$ cat config.mk
export PLATFORM = asap7
export DESIGN_NAME = demux_sched
export DESIGN_NICKNAME = d
export VERILOG_FILES = /design/src/rtl/demux_sched.sv
export SDC_FILE = /design/constraint.sdc
export NUM_CORES = 1
export LEC_CHECK = 0
export ABC_CLOCK_PERIOD_IN_PS = 310
export BUFFER_PORTS_ARGS = -buffer_cell BUFx4_ASAP7_75t_R
export CORE_ASPECT_RATIO = 0.75
export CORE_MARGIN = 1.5
export CORE_UTILIZATION = 45
export CORNER = TC
export DETAILED_ROUTE_END_ITERATION = 12
export MAX_ROUTING_LAYER = M5
export PLACE_DENSITY = 0.71
export SLEW_MARGIN = 30
export SYNTH_ARGS = -nofsm -noshare
export SYNTH_HDL_FRONTEND = slang
export SYNTH_SLANG_ARGS = --single-unit
$ cat constraint.sdc
# times in ps, capacitances in fF
create_clock -name clk -period 310 [get_ports clk]
set_clock_uncertainty 15 [all_clocks]
set_input_delay 31 -clock clk [delete_from_list [all_inputs] [get_ports clk]]
set_output_delay 31 -clock clk [all_outputs]
set_load 1 [all_outputs]
$ cat src/rtl/demux_sched.sv
// demux_sched: buffers (byte, destination) pairs in a small FIFO and sequences
// them onto the 8-line demux. Each byte is presented on dmx_in/dmx_sel, settles
// for one cycle, waits for its destination to be ready and is then committed
// with a one-cycle one-hot load strobe. A byte whose destination stays
// not-ready for TIMEOUT cycles is discarded and reported on drop.
module demux_sched #(
  parameter int DEPTH   = 4,
  parameter int TIMEOUT = 15
) (
  input  logic                     clk,
  input  logic                     clr_n,
  input  logic                     in_valid,
  output logic                     in_ready,
  input  logic [7:0]               in_data,
  input  logic [2:0]               in_dest,
  input  logic [7:0]               dst_ready,
  output logic [7:0]               dmx_in,
  output logic [2:0]               dmx_sel,
  output logic [7:0]               load,
  output logic                     drop,
  output logic                     busy,
  output logic [$clog2(DEPTH):0]   count
);

  localparam int AW = $clog2(DEPTH);
  localparam int CW = AW + 1;
  // Timer only has to reach TIMEOUT-1; keep at least one bit for TIMEOUT<=1.
  localparam int TW = (TIMEOUT < 2) ? 1 : $clog2(TIMEOUT);
  localparam logic [TW-1:0] TMAX    = TW'(TIMEOUT - 1);
  localparam logic [CW-1:0] FULL_CT = CW'(DEPTH);

  localparam logic [1:0] IDLE   = 2'd0;
  localparam logic [1:0] SETUP  = 2'd1;
  localparam logic [1:0] WAIT   = 2'd2;
  localparam logic [1:0] STROBE = 2'd3;

  logic [10:0]   fifo_mem [DEPTH];
  logic [AW-1:0] wr_ptr_q, wr_ptr_d;
  logic [AW-1:0] rd_ptr_q, rd_ptr_d;
  logic [CW-1:0] count_q, count_d;
  logic [1:0]    state_q, state_d;
  logic [TW-1:0] timer_q, timer_d;
  logic [7:0]    dmx_in_q, dmx_in_d;
  logic [2:0]    dmx_sel_q, dmx_sel_d;
  logic [7:0]    load_q, load_d;
  logic          drop_q, drop_d;
  logic          busy_q, busy_d;
  logic          push, pop;

  // No bypass: a full FIFO refuses the writer even if a pop happens this cycle.
  assign in_ready = clr_n & (count_q != FULL_CT);
  assign push     = in_valid & in_ready;
  assign pop      = (state_q == IDLE) & (count_q != '0);

  // FIFO storage is written without reset so it can map onto distributed RAM.
  always_ff @(posedge clk) begin
    if (push) begin
      fifo_mem[wr_ptr_q] <= {in_dest, in_data};
    end
  end

  // Next-state logic for the FIFO pointers/occupancy and the sequencing FSM.
  always_comb begin
    wr_ptr_d  = wr_ptr_q + AW'(push);
    rd_ptr_d  = rd_ptr_q + AW'(pop);
    count_d   = count_q + CW'(push) - CW'(pop);
    state_d   = state_q;
    timer_d   = timer_q;
    dmx_in_d  = dmx_in_q;
    dmx_sel_d = dmx_sel_q;
    load_d    = '0;
    drop_d    = 1'b0;
    case (state_q)
      IDLE: begin
        if (count_q != '0) begin
          {dmx_sel_d, dmx_in_d} = fifo_mem[rd_ptr_q];
          state_d               = SETUP;
        end
      end
      SETUP: begin
        timer_d = '0;
        state_d = WAIT;
      end
      WAIT: begin
        if (dst_ready[dmx_sel_q]) begin
          state_d = STROBE;
          load_d  = 8'd1 << dmx_sel_q;
        end else if ((TIMEOUT != 0) && (timer_q == TMAX)) begin
          state_d = IDLE;
          drop_d  = 1'b1;
        end else begin
          timer_d = timer_q + 1'b1;
        end
      end
      STROBE: begin
        state_d = IDLE;
      end
      default: begin
        state_d = IDLE;
      end
    endcase
    busy_d = (state_d != IDLE) | (count_d != '0);
  end

  // State registers; reset discards the in-flight byte and every FIFO entry.
  always_ff @(posedge clk or negedge clr_n) begin
    if (!clr_n) begin
      wr_ptr_q  <= '0;
      rd_ptr_q  <= '0;
      count_q   <= '0;
      state_q   <= IDLE;
      timer_q   <= '0;
      dmx_in_q  <= '0;
      dmx_sel_q <= '0;
      load_q    <= '0;
      drop_q    <= 1'b0;
      busy_q    <= 1'b0;
    end else begin
      wr_ptr_q  <= wr_ptr_d;
      rd_ptr_q  <= rd_ptr_d;
      count_q   <= count_d;
      state_q   <= state_d;
      timer_q   <= timer_d;
      dmx_in_q  <= dmx_in_d;
      dmx_sel_q <= dmx_sel_d;
      load_q    <= load_d;
      drop_q    <= drop_d;
      busy_q    <= busy_d;
    end
  end

  assign dmx_in  = dmx_in_q;
  assign dmx_sel = dmx_sel_q;
  assign load    = load_q;
  assign drop    = drop_q;
  assign busy    = busy_q;
  assign count   = count_q;

endmodule

### After elaboration in Yosys (flattened, before gate mapping)

Memory sizes are Yosys's and may differ from the RTL's. A register that Yosys moved wholly into a read port is not among the register bits.
Index checks and enable logic that the tools add are counted.

| operators by class | value |
|---|---|
| reductions and logical operators | 8 |
| eq/ne operators | 7 |
| bitwise operators | 4 |
| shift-type cells | 1 |
| magnitude comparators | 1 |
| multiplexer cells | 16 |
| add/sub/neg operators | 5 |

Operators with widths:

| operator | number |
|---|---|
| 2-to-1 mux 8 bit | 2 |
| 2-to-1 mux 4 bit | 2 |
| one-hot mux 2 bit (4 select lines) | 1 |
| one-hot mux 4 bit (2 select lines) | 1 |
| left shift 1 x 3 -> 8 bit (first input constant) | 1 |
| 2-to-1 mux 1 bit | 6 |
| 2-to-1 mux 2 bit | 3 |
| nonzero test 3 bit | 2 |
| adder 2 x 1 -> 2 bit | 2 |
| adder 4 x 1 -> 4 bit (second input constant) | 1 |
| equality test 2 bit (second input constant) | 2 |
| equality test 4 bit (second input constant) | 1 |
| < comparator 3 x 4 -> 1 bit (second input constant) | 1 |
| inequality test 2 bit (second input constant) | 2 |
| nonzero test 2 bit | 2 |
| adder 3 x 1 -> 3 bit | 1 |
| AND 1 bit | 3 |
| binary-select mux 1 bit (select 3 bit) | 1 |
| inequality test 3 bit (second input constant) | 1 |
| AND reduction 3 bit | 1 |
| subtractor 3 x 1 -> 3 bit | 1 |
| equality test 2 x 1 -> 1 bit (second input constant) | 1 |
| zero test 2 bit | 1 |
| AND reduction 2 bit | 1 |
| other kinds (2) | 2 |

| storage, ports and cells | value |
|---|---|
| flip-flop bits (word level) | 23 |
| logic and storage cells | 51 |
| memories kept | 1 |
| memory bits (writable) | 44 |
| output and inout port bits | 25 |
| bits of input ports | 22 |

Memories:

| name | depth | bits a word | rd ports | clocked after Yosys merged registers in | wr ports | line | text |
|---|---|---|---|---|---|---|---|
| fifo_mem | 4 | 11 | 1 | 1 | 1 | 37 | `logic [10:0] fifo_mem [DEPTH];` |

### Logic depth before layout (Yosys ltp)

Gate-level depths: netlist of run 1.

| logic depth | value |
|---|---|
| depth after elaboration | 7 |
| mapped depth | 10 |
| gate-level depth less buffers | 9 |

### Worst setup path before layout of run 1

No wires, ideal clock.

| timing path | value |
|---|---|
| path kind | flip-flop to flip-flop |
| start point | register count_q[1], in the netlist count[1] |
| end point | register busy_q, in the netlist busy |
| cell stages (with the launch flop) | 11 |
| period minus slack after synthesis | 352.6 ps |
| slack | -42.6 ps |
| buffers on the path | 1 |
| setup time | 26.8 ps |
| arrival | 310.8 ps |
| required time | 268.2 ps |
| path through | DFFASRHQNx1 -> NAND2x1 -> OA211x2 -> BUFx3 -> XNOR2x2 -> NOR2x1 -> FAx1 -> XNOR2x2 -> INVx1 -> AND4x1 -> NAND3x1 |

| between the ends | value |
|---|---|
| longest elaborated chain between the ends | 7 |
| elaborated cells on any way between the ends | 12 |
| classes of those cells | 2 x add/sub; 1 x eq/ne; 2 x mux; 4 x bitwise; 3 x reduce/logical |

Ends and longest elaborated chain:

| item | line | text |
|---|---|---|
| start: declaration | 40 | `logic [CW-1:0] count_q, count_d;` |
| start signal: assignment | 121 | `count_q <= count_d;` |
| inequality test 3 bit | 51 | `assign in_ready = clr_n & (count_q != FULL_CT);` |
| AND 1 bit | 51 |  |
| AND 1 bit | 52 | `assign push = in_valid & in_ready;` |
| adder 3 x 1 -> 3 bit | 66 | `count_d = count_q + CW'(push) - CW'(pop);` |
| subtractor 3 x 1 -> 3 bit (*) | 66 |  |
| via count_d[2] | 40 |  |
| nonzero test 3 bit (*) | 102 | `busy_d = (state_d != IDLE) \| (count_d != '0);` |
| OR 1 bit (*) | 102 |  |
| via busy_d | 47 | `logic busy_q, busy_d;` |
| end signal: assignment | 128 | `busy_q <= busy_d;` |
| end: declaration | 47 |  |

Mark *: on every way through the listed nets, which the timed path passes. The rest lies on a longest branch.
A chain may end at the register's enable or synchronous reset.

### Worst setup path in the final report of run 1

| timing path | value |
|---|---|
| start point | register count_q[1], in the netlist count[1] |
| end point | register busy_q, in the netlist busy |

| between the ends | value |
|---|---|
| longest elaborated chain between the ends | 7 |
| elaborated cells on any way between the ends | 12 |
| classes of those cells | 2 x add/sub; 1 x eq/ne; 2 x mux; 4 x bitwise; 3 x reduce/logical |

Ends and longest elaborated chain:

| item | line |
|---|---|
| inequality test 3 bit | 51 |
| AND 1 bit | 51 |
| AND 1 bit | 52 |
| adder 3 x 1 -> 3 bit | 66 |
| subtractor 3 x 1 -> 3 bit | 66 |
| nonzero test 3 bit | 102 |
| OR 1 bit (*) | 102 |
| via busy_d | 47 |

Marked as above.

==> results.tsv, run 1 <==
stage	metric	value	unit
global_route	GRT Util Overall	0.08180	
detailed_routing	routed via count	3565	
setup_path	WP data arrival	343	ps
sta	Tcrit/Tclk final	1.009	
global_route	GRT overflow	0	
final_layout	Final Cell Area	65.22	um2
final_layout	register area	25.72	um2
global_route	global-route wire length before repair	1556	um
outcome	status	complete, but fails checks	
detailed_routing	Routed Antenna Nets	0	
clock_tree	PostCTS Resize Cnt	0	
pwr	Tot Pwr	1.637	mW
placed_design	placed instance area	61.43	um2
final_layout	Area Overhead vs Synth	24.08	%
clock_tree	CTS Buffer Depth	2	
global_route	M2 GRT Util	0.1505	
sta	setup slack after layout	-2.928	ps
final_layout	antenna cells	0	
sta	post-route minimum period	312.9	ps
floorplan	die height	12.36	um
global_route	largest net degree at the start of global routing	36	
detailed_routing	drt wl/cell	1.604	um
sta	Slew Viols, Final	0	
logic_synthesis	Mapped Area	52.56	um2
clock_tree	Root Buffer	BUFx4	
pwr	pwr/cell area	25090	nW/um2
pwr	maximum resistive drop on vdd	5614	uV
flow_run	Max-cap violations	0	
setup_path	critical-path maximum fanout	3	
sta	endpoints failing setup	1	
final_layout	Final nets	533	
sta	fmax	3.196	GHz
placed_design	worst slack, placed	-7.288	ps
hold_path	Worst Hold Class	input port to async pin	
setup_path	Setup CP Type	flip-flop to flip-flop	
outcome	failing checks	setup timing	
setup_path	CP startpoint kind	flip-flop	
detailed_routing	drt pass-1 iters	3	
setup_path	CP required	340	ps
logic_synthesis	Yosys reg bits	78	
sta	worst slew pin tran	111.3	ps
sta	RSZ-0062 raised after global routing	yes	
floorplan	die area	191.3	um2
logic_synthesis	Syn Inst Count	389	
global_route	busiest grt layer	M2	
sta	Slew Limit Headroom	0.6521	
sta	Hold Fails Final Rpt	0	
detailed_routing	initial DRC count	65	
global_route	M4 usage	0.02414	
detailed_routing	DRC viols	0	
final_layout	footprint of the multi-input gates	22.51	um2
logic_synthesis	syn_area_per_cell	0.1351	um2
clock_tree	clock-pin slew on the worst setup and hold paths	23	ps
placed_design	GP Congestion	0.5630	
clock_tree	Clock Sinks	78	
logic_synthesis	Distinct cells, synth	27	
floorplan	Die Wd	15.48	um
final_layout	final core utilization	0.5720	
floorplan	Starting Density	0.4610	
placed_design	buffers added on ports	46	
floorplan	I/O Pins	47	
clock_tree	CTS Buf Count	9	
placed_design	post-detailed-placement half-perimeter wirelength	660	um
setup_path	Crit. End Element	flip-flop	
global_route	GR Util M3	0.1148	
final_layout	share of cells above drive strength 1	0.3515	
global_route	vias in the first global route	3336	
pwr	Leak	50.21	nW
detailed_routing	Routed WL	935	um
logic_synthesis	Synth Warn #	1	
floorplan	row cnt	34	
detailed_routing	vias per inst	6.115	
floorplan	Core Area	114.0	um2
sta	setup TNS	-2.928	ps
logic_synthesis	register area share after synthesis	0.4893	
clock_tree	Worst-Skew Late Latency	63	ps
clock_tree	H-tree depth	3	
final_layout	fill cell count	608	
clock_tree	CTS tree	built	
## layer usage
layer	up-vias	wire length, um
M7	-	0
M6	0	0
M2	1902	417
M5	0	26
M3	155	411
M4	29	79
M1	1479	-
## final timing paths
path                       cells after the start    startpoint   endpoint  slack, ps
min in group clk                               3  dst_ready[5]    load[4]         10
max                                            7      count[1]       busy         -3
min                                            3         clr_n   count[1]        0.8
max reg2reg                                    7      count[1]       busy         -3
min reg2reg                                    1     dmx_in[4]  dmx_in[4]         42
max in group asynchronous                      3         clr_n  dmx_in[6]        246
## critical path, stage by stage, from the launching register on
cell and delay [ps]:
DFFASRHQNx1 66, NAND2x1 25, OA211x2 33, XNOR2x2 39
NOR2x1 15, FAx1 58, AND4x1 32, NAND3x1 13
## cells in the final DEF (no fill, tap or decap), drive strengths merged, types with 21 or more instances in the layout
cell type | Yosys | routed
BUF | 20 | 112
NOR2 | 44 | 44
AO21 | 48 | 48
TIEHI | 1 | 34
DFFASRHQN | 34 | 34
OR3 | 21 | 21
NAND2 | 28 | 28
OA211 | 26 | 26
INV | 59 | 60
DFFHQN | 44 | 44
## where the power goes
group          switching (mW)  leakage (nW)  internal, mW
registers              0.0979          15.9         0.524
logic                   0.360          32.0         0.452
clock network          0.0992          2.33         0.104
total                   0.557          50.2          1.08
## per-stage QoR
| step | hold WS (ps) | std cells |
|---|---|---|
| floorplan | -5.163 | 422 |
| global placement | 43.28 | 541 |
| detailed placement | 43.35 | 541 |
| CTS | 0.3126 | 583 |
| global route | 0.2896 | 583 |
| finish | 0.7545 | 583 |
## cells by family (layout without fill, tap and decap cells)
family                     after synthesis  after routing  share of synthesized area
and+or+nand+nor                        126            126                     0.2186
other                                    1             34                  0.0008322
xor gates and xnor gates                 8              8                    0.02441
DFF                                     78             78                     0.4893
buffers and inverters                   79            172                    0.08155
adders and majority gates                1              1                   0.003883
AOI/OAI and AO/OA                       96             96                     0.1814
## cell type report
type	count	share of cell area
flip-flops and latches	78	0.3944
repair buffers	97	0.1386
tie cells	34	0.02280
inverters	59	0.04002
clock buffers	15	0.02705
multi-input cells	231	0.3452
well taps	68	0.03040
clock inverters	1	0.001565
## repair_timing
action	4_1_cts	5_1_grt
setup buffers	2	0
pin swaps	4	2
endpoints found under the setup margin	1	1
hold buffers	24	0
endpoints found under the hold margin	76	0
## flip-flops by register name, summed over array words and instances (netlist names)
signal	cells
wr_ptr_q	2
state_q	2
busy	1
fifo_mem	44
drop	1
timer_q	4
dmx_in	8
load	8
dmx_sel	3
count	3
rd_ptr_q	2
## cells in the mapped netlist
master / number / area [um2]
AND2x2: 12 / 1.050
AND3x1: 4 / 0.3499
AND4x1: 1 / 0.1021
AND4x2: 1 / 0.1166
AND5x1: 8 / 0.9331
AO21x1: 48 / 4.199
AOI21x1: 2 / 0.2333
BUFx2: 13 / 0.9477
BUFx3: 5 / 0.4374
BUFx6f: 2 / 0.2916
DFFASRHQNx1: 34 / 12.89
DFFHQNx1: 44 / 12.83
FAx1: 1 / 0.2041
INVx1: 58 / 2.537
INVx3: 1 / 0.07290
NAND2x1: 28 / 2.449
NAND3x1: 1 / 0.1604
NOR2x1: 44 / 3.849
NOR3x1: 1 / 0.1604
OA211x2: 26 / 3.033
OA21x2: 18 / 1.837
OAI21x1: 2 / 0.2333
OR2x2: 2 / 0.1750
OR3x1: 21 / 1.837
OR4x1: 3 / 0.3062
TIEHIx1: 1 / 0.04374
XNOR2x2: 8 / 1.283
(Power assumes the default switching activity.)
==> inputs of run 2 (changes only) <==
--- a/config.mk
+++ b/config.mk
@@ -14,6 +14,7 @@
 export DETAILED_ROUTE_END_ITERATION = 12
 export MAX_ROUTING_LAYER = M5
 export PLACE_DENSITY = 0.71
+export RECOVER_POWER = 25
 export SLEW_MARGIN = 30
 export SYNTH_ARGS = -nofsm -noshare
 export SYNTH_HDL_FRONTEND = slang
==> run 2 against run 1 <==
  * Combinational power about the same
  * Critical path depth is the same
  * Sequential cell count is the same
  * Critical endpoint unchanged
  * Core utilization is essentially flat
  * The run still ends with setup timing unresolved
  * Largest cell class unchanged
  * Critical path type unchanged
  * Largest power group unchanged
  * Via count rose by 0.28%
  * Cell count unchanged
  * Global-route usage unchanged
  * Register-to-register slack barely moved
  * Sequential power barely moved
  * Die area unchanged
==> results.tsv, run 2 (synthesized netlist as in run 1, its figures left out) <==
stage	metric	value	unit	change
outcome	status	complete, but fails checks		unchanged
outcome	failing checks	setup timing		unchanged
final_layout	fill cell count	608		unchanged
pwr	maximum resistive drop on vdd	5614	uV	about the same
global_route	vias in the first global route	3336		unchanged
setup_path	critical-path maximum fanout	3		unchanged
setup_path	Crit. End Element	flip-flop		unchanged
final_layout	Biggest register	fifo_mem		unchanged
final_layout	antenna cells	0		unchanged
final_layout	footprint of the multi-input gates	22.51	um2	unchanged
pwr	Sequential Power Share	0.380		about the same
hold_path	Worst Hold Class	input port to flip-flop		was input port to async pin
placed_design	DP Cell Count	541		unchanged
floorplan	Core Area	114.0	um2	unchanged
pwr	Combinational Power Share	0.496		about the same
sta	Slew Limit Headroom	0.5064		was 0.6521
clock_tree	Clock Sinks	78		unchanged
placed_design	GP Congestion	0.5630		unchanged
global_route	largest net degree at the start of global routing	36		unchanged
setup_path	CP required	340	ps	about the same
clock_tree	H-tree depth	3		unchanged
sta	endpoints failing setup	1		unchanged
detailed_routing	drt pass-1 iters	3		unchanged
floorplan	I/O Pins	47		unchanged
sta	RSZ-0062 raised after global routing	yes		unchanged
sta	worst slew pin tran	158.0	ps	was 111.3 ps
detailed_routing	DRC viols	0		unchanged
pwr	power share of the clock group	0.124		about the same
detailed_routing	vias per inst	6.132		was 6.115
detailed_routing	drt wl/cell	1.604	um	unchanged
clock_tree	clock-pin slew on the worst setup and hold paths	23	ps	about the same
global_route	GRT Util Overall	0.08180		unchanged
sta	setup slack after layout	-3.070	ps	was -2.928 ps
detailed_routing	Routed Antenna Nets	0		unchanged
sta	Tcrit/Tclk final	1.010		was 1.009
pwr	internal power	1.079	mW	about the same
placed_design	post-detailed-placement half-perimeter wirelength	660	um	unchanged
floorplan	row cnt	34		unchanged
detailed_routing	routed via count	3575		was 3,565
global_route	GRT overflow	0		unchanged
flow_run	Max-cap violations	0		unchanged
pwr	switching share of power	0.3406		about the same
final_layout	post-route insts no fill	583		unchanged
sta	Hold Fails Final Rpt	0		unchanged
detailed_routing	Routed WL	935	um	unchanged
global_route	global-route wire length before repair	1556	um	unchanged
floorplan	die area	191.3	um2	unchanged
floorplan	Die Wd	15.48	um	unchanged
sta	WHS	9.528	ps	was 0.7545 ps
pwr	Leak	50.18	nW	was 50.21 nW
final_layout	Area Overhead vs Synth	24.05	%	was 24.08%
clock_tree	CTS tree	built		unchanged
placed_design	worst slack, placed	-7.288	ps	unchanged
floorplan	Starting Density	0.4610		unchanged
placed_design	buffers added on ports	46		unchanged
sta	post-route minimum period	313.1	ps	was 312.9 ps
clock_tree	Worst-Skew Late Latency	63	ps	about the same
final_layout	Final nets	533		unchanged
pwr	pwr/cell area	25100	nW/um2	was 25,090 nW/um2
floorplan	die height	12.36	um	unchanged
setup_path	Setup CP Type	flip-flop to flip-flop		unchanged
pwr	NetSw	0.5574	mW	about the same
setup_path	CP startpoint kind	flip-flop		unchanged
clock_tree	CTS Buf Count	9		unchanged
sta	Slew Viols, Final	0		unchanged
sta	fmax	3.194	GHz	was 3.196 GHz
final_layout	share of cells above drive strength 1	0.3515		unchanged
clock_tree	CTS Buffer Depth	2		unchanged
final_layout	commonest non-fill, non-tap cell in the layout	INVx1		unchanged
final_layout	most frequent cells in the layout	58 x INVx1, 55 x BUFx4, 48 x AO21x1, 44 x NOR2x1, 44 x DFFHQNx1		unchanged
final_layout	max reg flops	44		unchanged
setup_path	WP data arrival	343	ps	about the same
final_layout	register area	25.72	um2	unchanged
detailed_routing	initial DRC count	65		unchanged
clock_tree	Root Buffer	BUFx4		unchanged
## run 2: cell count changes in the layout (fill, tap and decap cells not counted)
cell,change
BUFx2,+1
BUFx3,-1
## run 2: worst paths after layout
kind                              start        end  slack [ps]  cells after the start
setup / recovery               count[1]       busy          -3                      7
hold / removal             dst_ready[5]    load[4]          10                      3
setup reg to reg               count[1]       busy          -3                      7
hold reg to reg               dmx_in[4]  dmx_in[4]          42                      1
max in group asynchronous         clr_n  dmx_in[6]         227                      3
min in group asynchronous         clr_n   count[1]          14                      3
## run 2: layout make-up
cell class / instances / area share
tie: 34 / 0.02281
timing repair buffer: 97 / 0.1384
sequential: 78 / 0.3945
inverter: 59 / 0.04003
clock inverter: 1 / 0.001565
clock buffer: 15 / 0.02706
multi-input combinational: 231 / 0.3453
tap: 68 / 0.03041
## run 2: power groups by stage
stage                     registers (mW)  logic, mW  clock network (mW)
after floorplan                    0.632      0.640                   0
after global placement             0.632      0.794                   0
after detailed placement           0.634      0.802                   0
after CTS                          0.622      0.815               0.207
after global routing               0.632      0.855               0.215
final                              0.622      0.812               0.203
## run 2: repair_timing
| item | 4_1_cts | 5_1_grt |
|---|---|---|
| hold endpoints to repair | 76 | 0 |
| pin swaps | 4 | 2 |
| setup buffers | 2 | 0 |
| gates cloned | 0 | 0 |
| resized for setup | 0 | 0 |
| hold buffers | 24 | 0 |
| setup endpoints to repair | 1 | 1 |
## run 2: per-layer routing
metal,routed length [um],GRT usage,vias up,part of all wire
M1,-,-,1479,-
M3,412,0.1148,163,0.44
M2,415,0.1505,1904,0.44
M6,0,-,0,0
M5,26,0.01811,0,0.028
M7,0,-,-,0
M4,80,0.02414,29,0.086
## run 2: worst max-delay path, cell delays in order (launching register included)
cell and delay [ps]:
DFFASRHQNx1 66, NAND2x1 24, OA211x2 33, XNOR2x2 39
NOR2x1 15, FAx1 58, AND4x1 32, NAND3x1 13
## run 2: through the flow
stage                     utilization  instance area, um2  total power, mW  TNS (ps)
after global placement         0.5387               61.43            1.426         0
after detailed placement       0.5387               61.43            1.436    -7.288
after floorplan                     -               54.06            1.272    -52.67
after global routing           0.5719               65.20            1.702    -6.718
after CTS                      0.5720               65.22            1.644    -1.740
final                          0.5719               65.20            1.637    -3.070
==> inputs of run 3 (changes only) <==
==> constraint.sdc (replaced) <==
# times in ps, capacitances in fF
create_clock -name clk -period 310 [get_ports clk]
set_clock_uncertainty 15 [all_clocks]
set_input_delay 15.5 -clock clk [delete_from_list [all_inputs] [get_ports clk]]
set_output_delay 15.5 -clock clk [all_outputs]
set_load 1 [all_outputs]
==> run 3 against run 2 <==
  * The run now ends clean
  * Worst hold slack got worse by 7.0 ps
  * Setup slack better by 5.1 ps
  * Clock power decreased by 12%
  * Largest cell class unchanged
  * Register-to-register slack gained 5 ps
  * Core utilization increased by 0.15 points
  * First-iteration DRC count grew 17%
  * Largest power group unchanged
  * Global-route usage increased by 0.11 points
  * Critical path depth unchanged
==> results.tsv, run 3 (synthesized netlist as in run 1, its figures left out) <==
stage	metric	value	unit	change
hold_path	hold endpoint	fifo_mem[2][3]		was load[4]
placed_design	buffers added on ports	46		unchanged
pwr	Sequential Power Share	0.385		was 0.380
sta	Tcrit/Tclk final	0.9935		was 1.010
pwr	switching share of power	0.3481		was 0.3406
final_layout	Final nets	539		was 533
floorplan	die area	191.3	um2	unchanged
global_route	vias in the first global route	3407		was 3,336
detailed_routing	Routed WL	955	um	was 935 um
sta	endpoints failing setup	0		was 1
final_layout	Area Overhead vs Synth	24.38	%	was 24.05%
setup_path	Setup CP Type	flip-flop to flip-flop		unchanged
sta	post-route minimum period	308.0	ps	was 313.1 ps
setup_path	Crit. End Element	flip-flop		unchanged
outcome	status	completed		was complete, but fails checks
pwr	Combinational Power Share	0.505		was 0.496
final_layout	fill cell count	629		was 608
sta	worst slew pin tran	163.4	ps	was 158.0 ps
sta	WHS	2.577	ps	was 9.528 ps
setup_path	Critical-path top delay cell	DFFASRHQNx1		unchanged
detailed_routing	routed via count	3635		was 3,575
final_layout	most frequent cells in the layout	59 x INVx1, 55 x BUFx4, 48 x AO21x1, 44 x NOR2x1, 44 x DFFHQNx1		was 58 x INVx1, 55 x BUFx4, 48 x AO21x1, 44 x NOR2x1, 44 x DFFHQNx1
placed_design	GP Congestion	0.5680		was 0.5630
setup_path	CP peak stage delay	65	ps	was 66 ps
pwr	NetSw	0.5623	mW	was 0.5574 mW
floorplan	die height	12.36	um	unchanged
floorplan	row cnt	34		unchanged
clock_tree	Clock Sinks	78		unchanged
clock_tree	clock-pin slew on the worst setup and hold paths	23	ps	about the same
clock_tree	CTS tree	built		unchanged
setup_path	R2R Setup Slk	2	ps	was -3 ps
final_layout	share of cells above drive strength 1	0.3570		was 0.3515
sta	Hold Fails Final Rpt	0		unchanged
placed_design	placed instance area	61.43	um2	unchanged
setup_path	CP startpoint kind	flip-flop		unchanged
pwr	maximum resistive drop on vdd	5531	uV	was 5614 uV
sta	Slew Viols, Final	0		unchanged
clock_tree	CTS Buf Count	9		unchanged
clock_tree	H-tree depth	3		unchanged
setup_path	Reg2Reg Depth	7		unchanged
clock_tree	Root Buffer	BUFx4		unchanged
hold_path	WHS Path Cells	4		was 3
final_layout	Final Cell Area	65.38	um2	was 65.20 um2
pwr	Tot Pwr	1.615	mW	was 1.637 mW
detailed_routing	Routed Antenna Nets	0		unchanged
global_route	GRT overflow	0		unchanged
hold_path	min-delay src	in_data[3]		was dst_ready[5]
final_layout	Biggest register	fifo_mem		unchanged
setup_path	CP required	340	ps	about the same
setup_path	CP cell instances	NAND2x1 > OA211x2 > XNOR2x2 > NOR2x1 > FAx1 > AND4x1 > NAND3x1		unchanged
setup_path	critical-path maximum fanout	3		unchanged
pwr	internal power	1.053	mW	was 1.079 mW
global_route	global-route wire length before repair	1590	um	was 1556 um
pwr	Leak	50.12	nW	was 50.18 nW
floorplan	Starting Density	0.4610		unchanged
detailed_routing	DRC viols	0		unchanged
sta	Slew Limit Headroom	0.4893		was 0.5064
pwr	pwr/cell area	24710	nW/um2	was 25,100 nW/um2
sta	fmax	3.247	GHz	was 3.194 GHz
sta	setup TNS	0	ps	was -3.070 ps
setup_path	launch point of the worst reg-to-reg path	count[1]		unchanged
floorplan	Die Wd	15.48	um	unchanged
final_layout	final core utilization	0.5734		was 0.5719
global_route	GRT Util Overall	0.08287		was 0.08180
setup_path	WP data arrival	338	ps	was 343 ps
placed_design	post-detailed-placement half-perimeter wirelength	666.7	um	was 660 um
floorplan	Core Area	114.0	um2	unchanged
floorplan	I/O Pins	47		unchanged
detailed_routing	initial DRC count	76		was 65
hold_path	Worst Hold Class	input port to flip-flop		unchanged
setup_path	Worst R2R End	busy		unchanged
final_layout	max reg flops	44		unchanged
flow_run	Max-cap violations	0		unchanged
detailed_routing	drt wl/cell	1.621	um	was 1.604 um
pwr	power share of the clock group	0.110		was 0.124
sta	RSZ-0062 raised after global routing	yes		unchanged
detailed_routing	drt pass-1 iters	3		unchanged
clock_tree	CTS Buffer Depth	2		unchanged
final_layout	commonest non-fill, non-tap cell in the layout	INVx1		unchanged
detailed_routing	vias per inst	6.171		was 6.132
global_route	largest net degree at the start of global routing	36		unchanged
final_layout	antenna cells	0		unchanged
clock_tree	Worst-Skew Late Latency	63	ps	about the same
run 3: power groups by stage:
| stage | combinational [mW] | clock [mW] | sequential, mW |
|---|---|---|---|
| global route | 0.859 | 0.188 | 0.632 |
| detailed placement | 0.803 | 0 | 0.634 |
| global placement | 0.793 | 0 | 0.632 |
| finish | 0.815 | 0.178 | 0.622 |
| floorplan | 0.640 | 0 | 0.632 |
| CTS | 0.818 | 0.181 | 0.622 |
run 3: critical path, delay by kind of cell (launching register included):
family,cells,cell delay [ps]
xor gates and xnor gates,1,40
DFF,1,65
adders and majority gates,1,54
and+or+nand+nor,4,80
AOI/OAI and AO/OA,1,36
run 3: layer usage:
layer | wire length, um | vias to the layer above | share of wire | global-route usage
M5 | 28 | 0 | 0.029 | 0.02051
M1 | - | 1491 | - | -
M3 | 428 | 160 | 0.45 | 0.1188
M7 | 0 | - | 0 | -
M4 | 69 | 29 | 0.072 | 0.01988
M2 | 428 | 1955 | 0.45 | 0.1520
M6 | 0 | 0 | 0 | -
run 3: timing repair:
| item | CTS | global route |
|---|---|---|
| setup endpoints to repair | 1 | 1 |
| pin swaps | 3 | 4 |
| hold buffers | 30 | 1 |
| resized for setup | 2 | 0 |
| endpoints found under the hold margin | 86 | 1 |
| cloned | 0 | 0 |
| setup buffers | 1 | 0 |
run 3: metrics by stage:
stage / setup WS, ps / cells
detailed placement: -6.070 / 541
global placement: 0.6471 / 541
floorplan: -41.84 / 422
finish: 2.021 / 589
global route: -7.255 / 589
CTS: 1.031 / 588
run 3: cell type report:
class	instances	area [um2]	area share
Clock buffer	13	1.341	0.02052
Clock inverter	3	0.2187	0.003345
Inverter	59	2.610	0.03992
Multi-Input combinational cell	231	22.51	0.3443
Sequential cell	78	25.72	0.3934
Tap cell	68	1.983	0.03033
Tie cell	34	1.487	0.02275
Timing Repair Buffer	103	9.506	0.1454
run 3: worst max-delay path by stage:
stage	from	to	cells past startpoint
4_1_cts	count[0]	busy	9
5_1_grt	count[1]	busy	7
6_report	count[1]	busy	7
3_3_place_gp	count[1]	busy	9
2_1_floorplan	count[1]	busy	10
3_5_place_dp	count[1]	busy	9
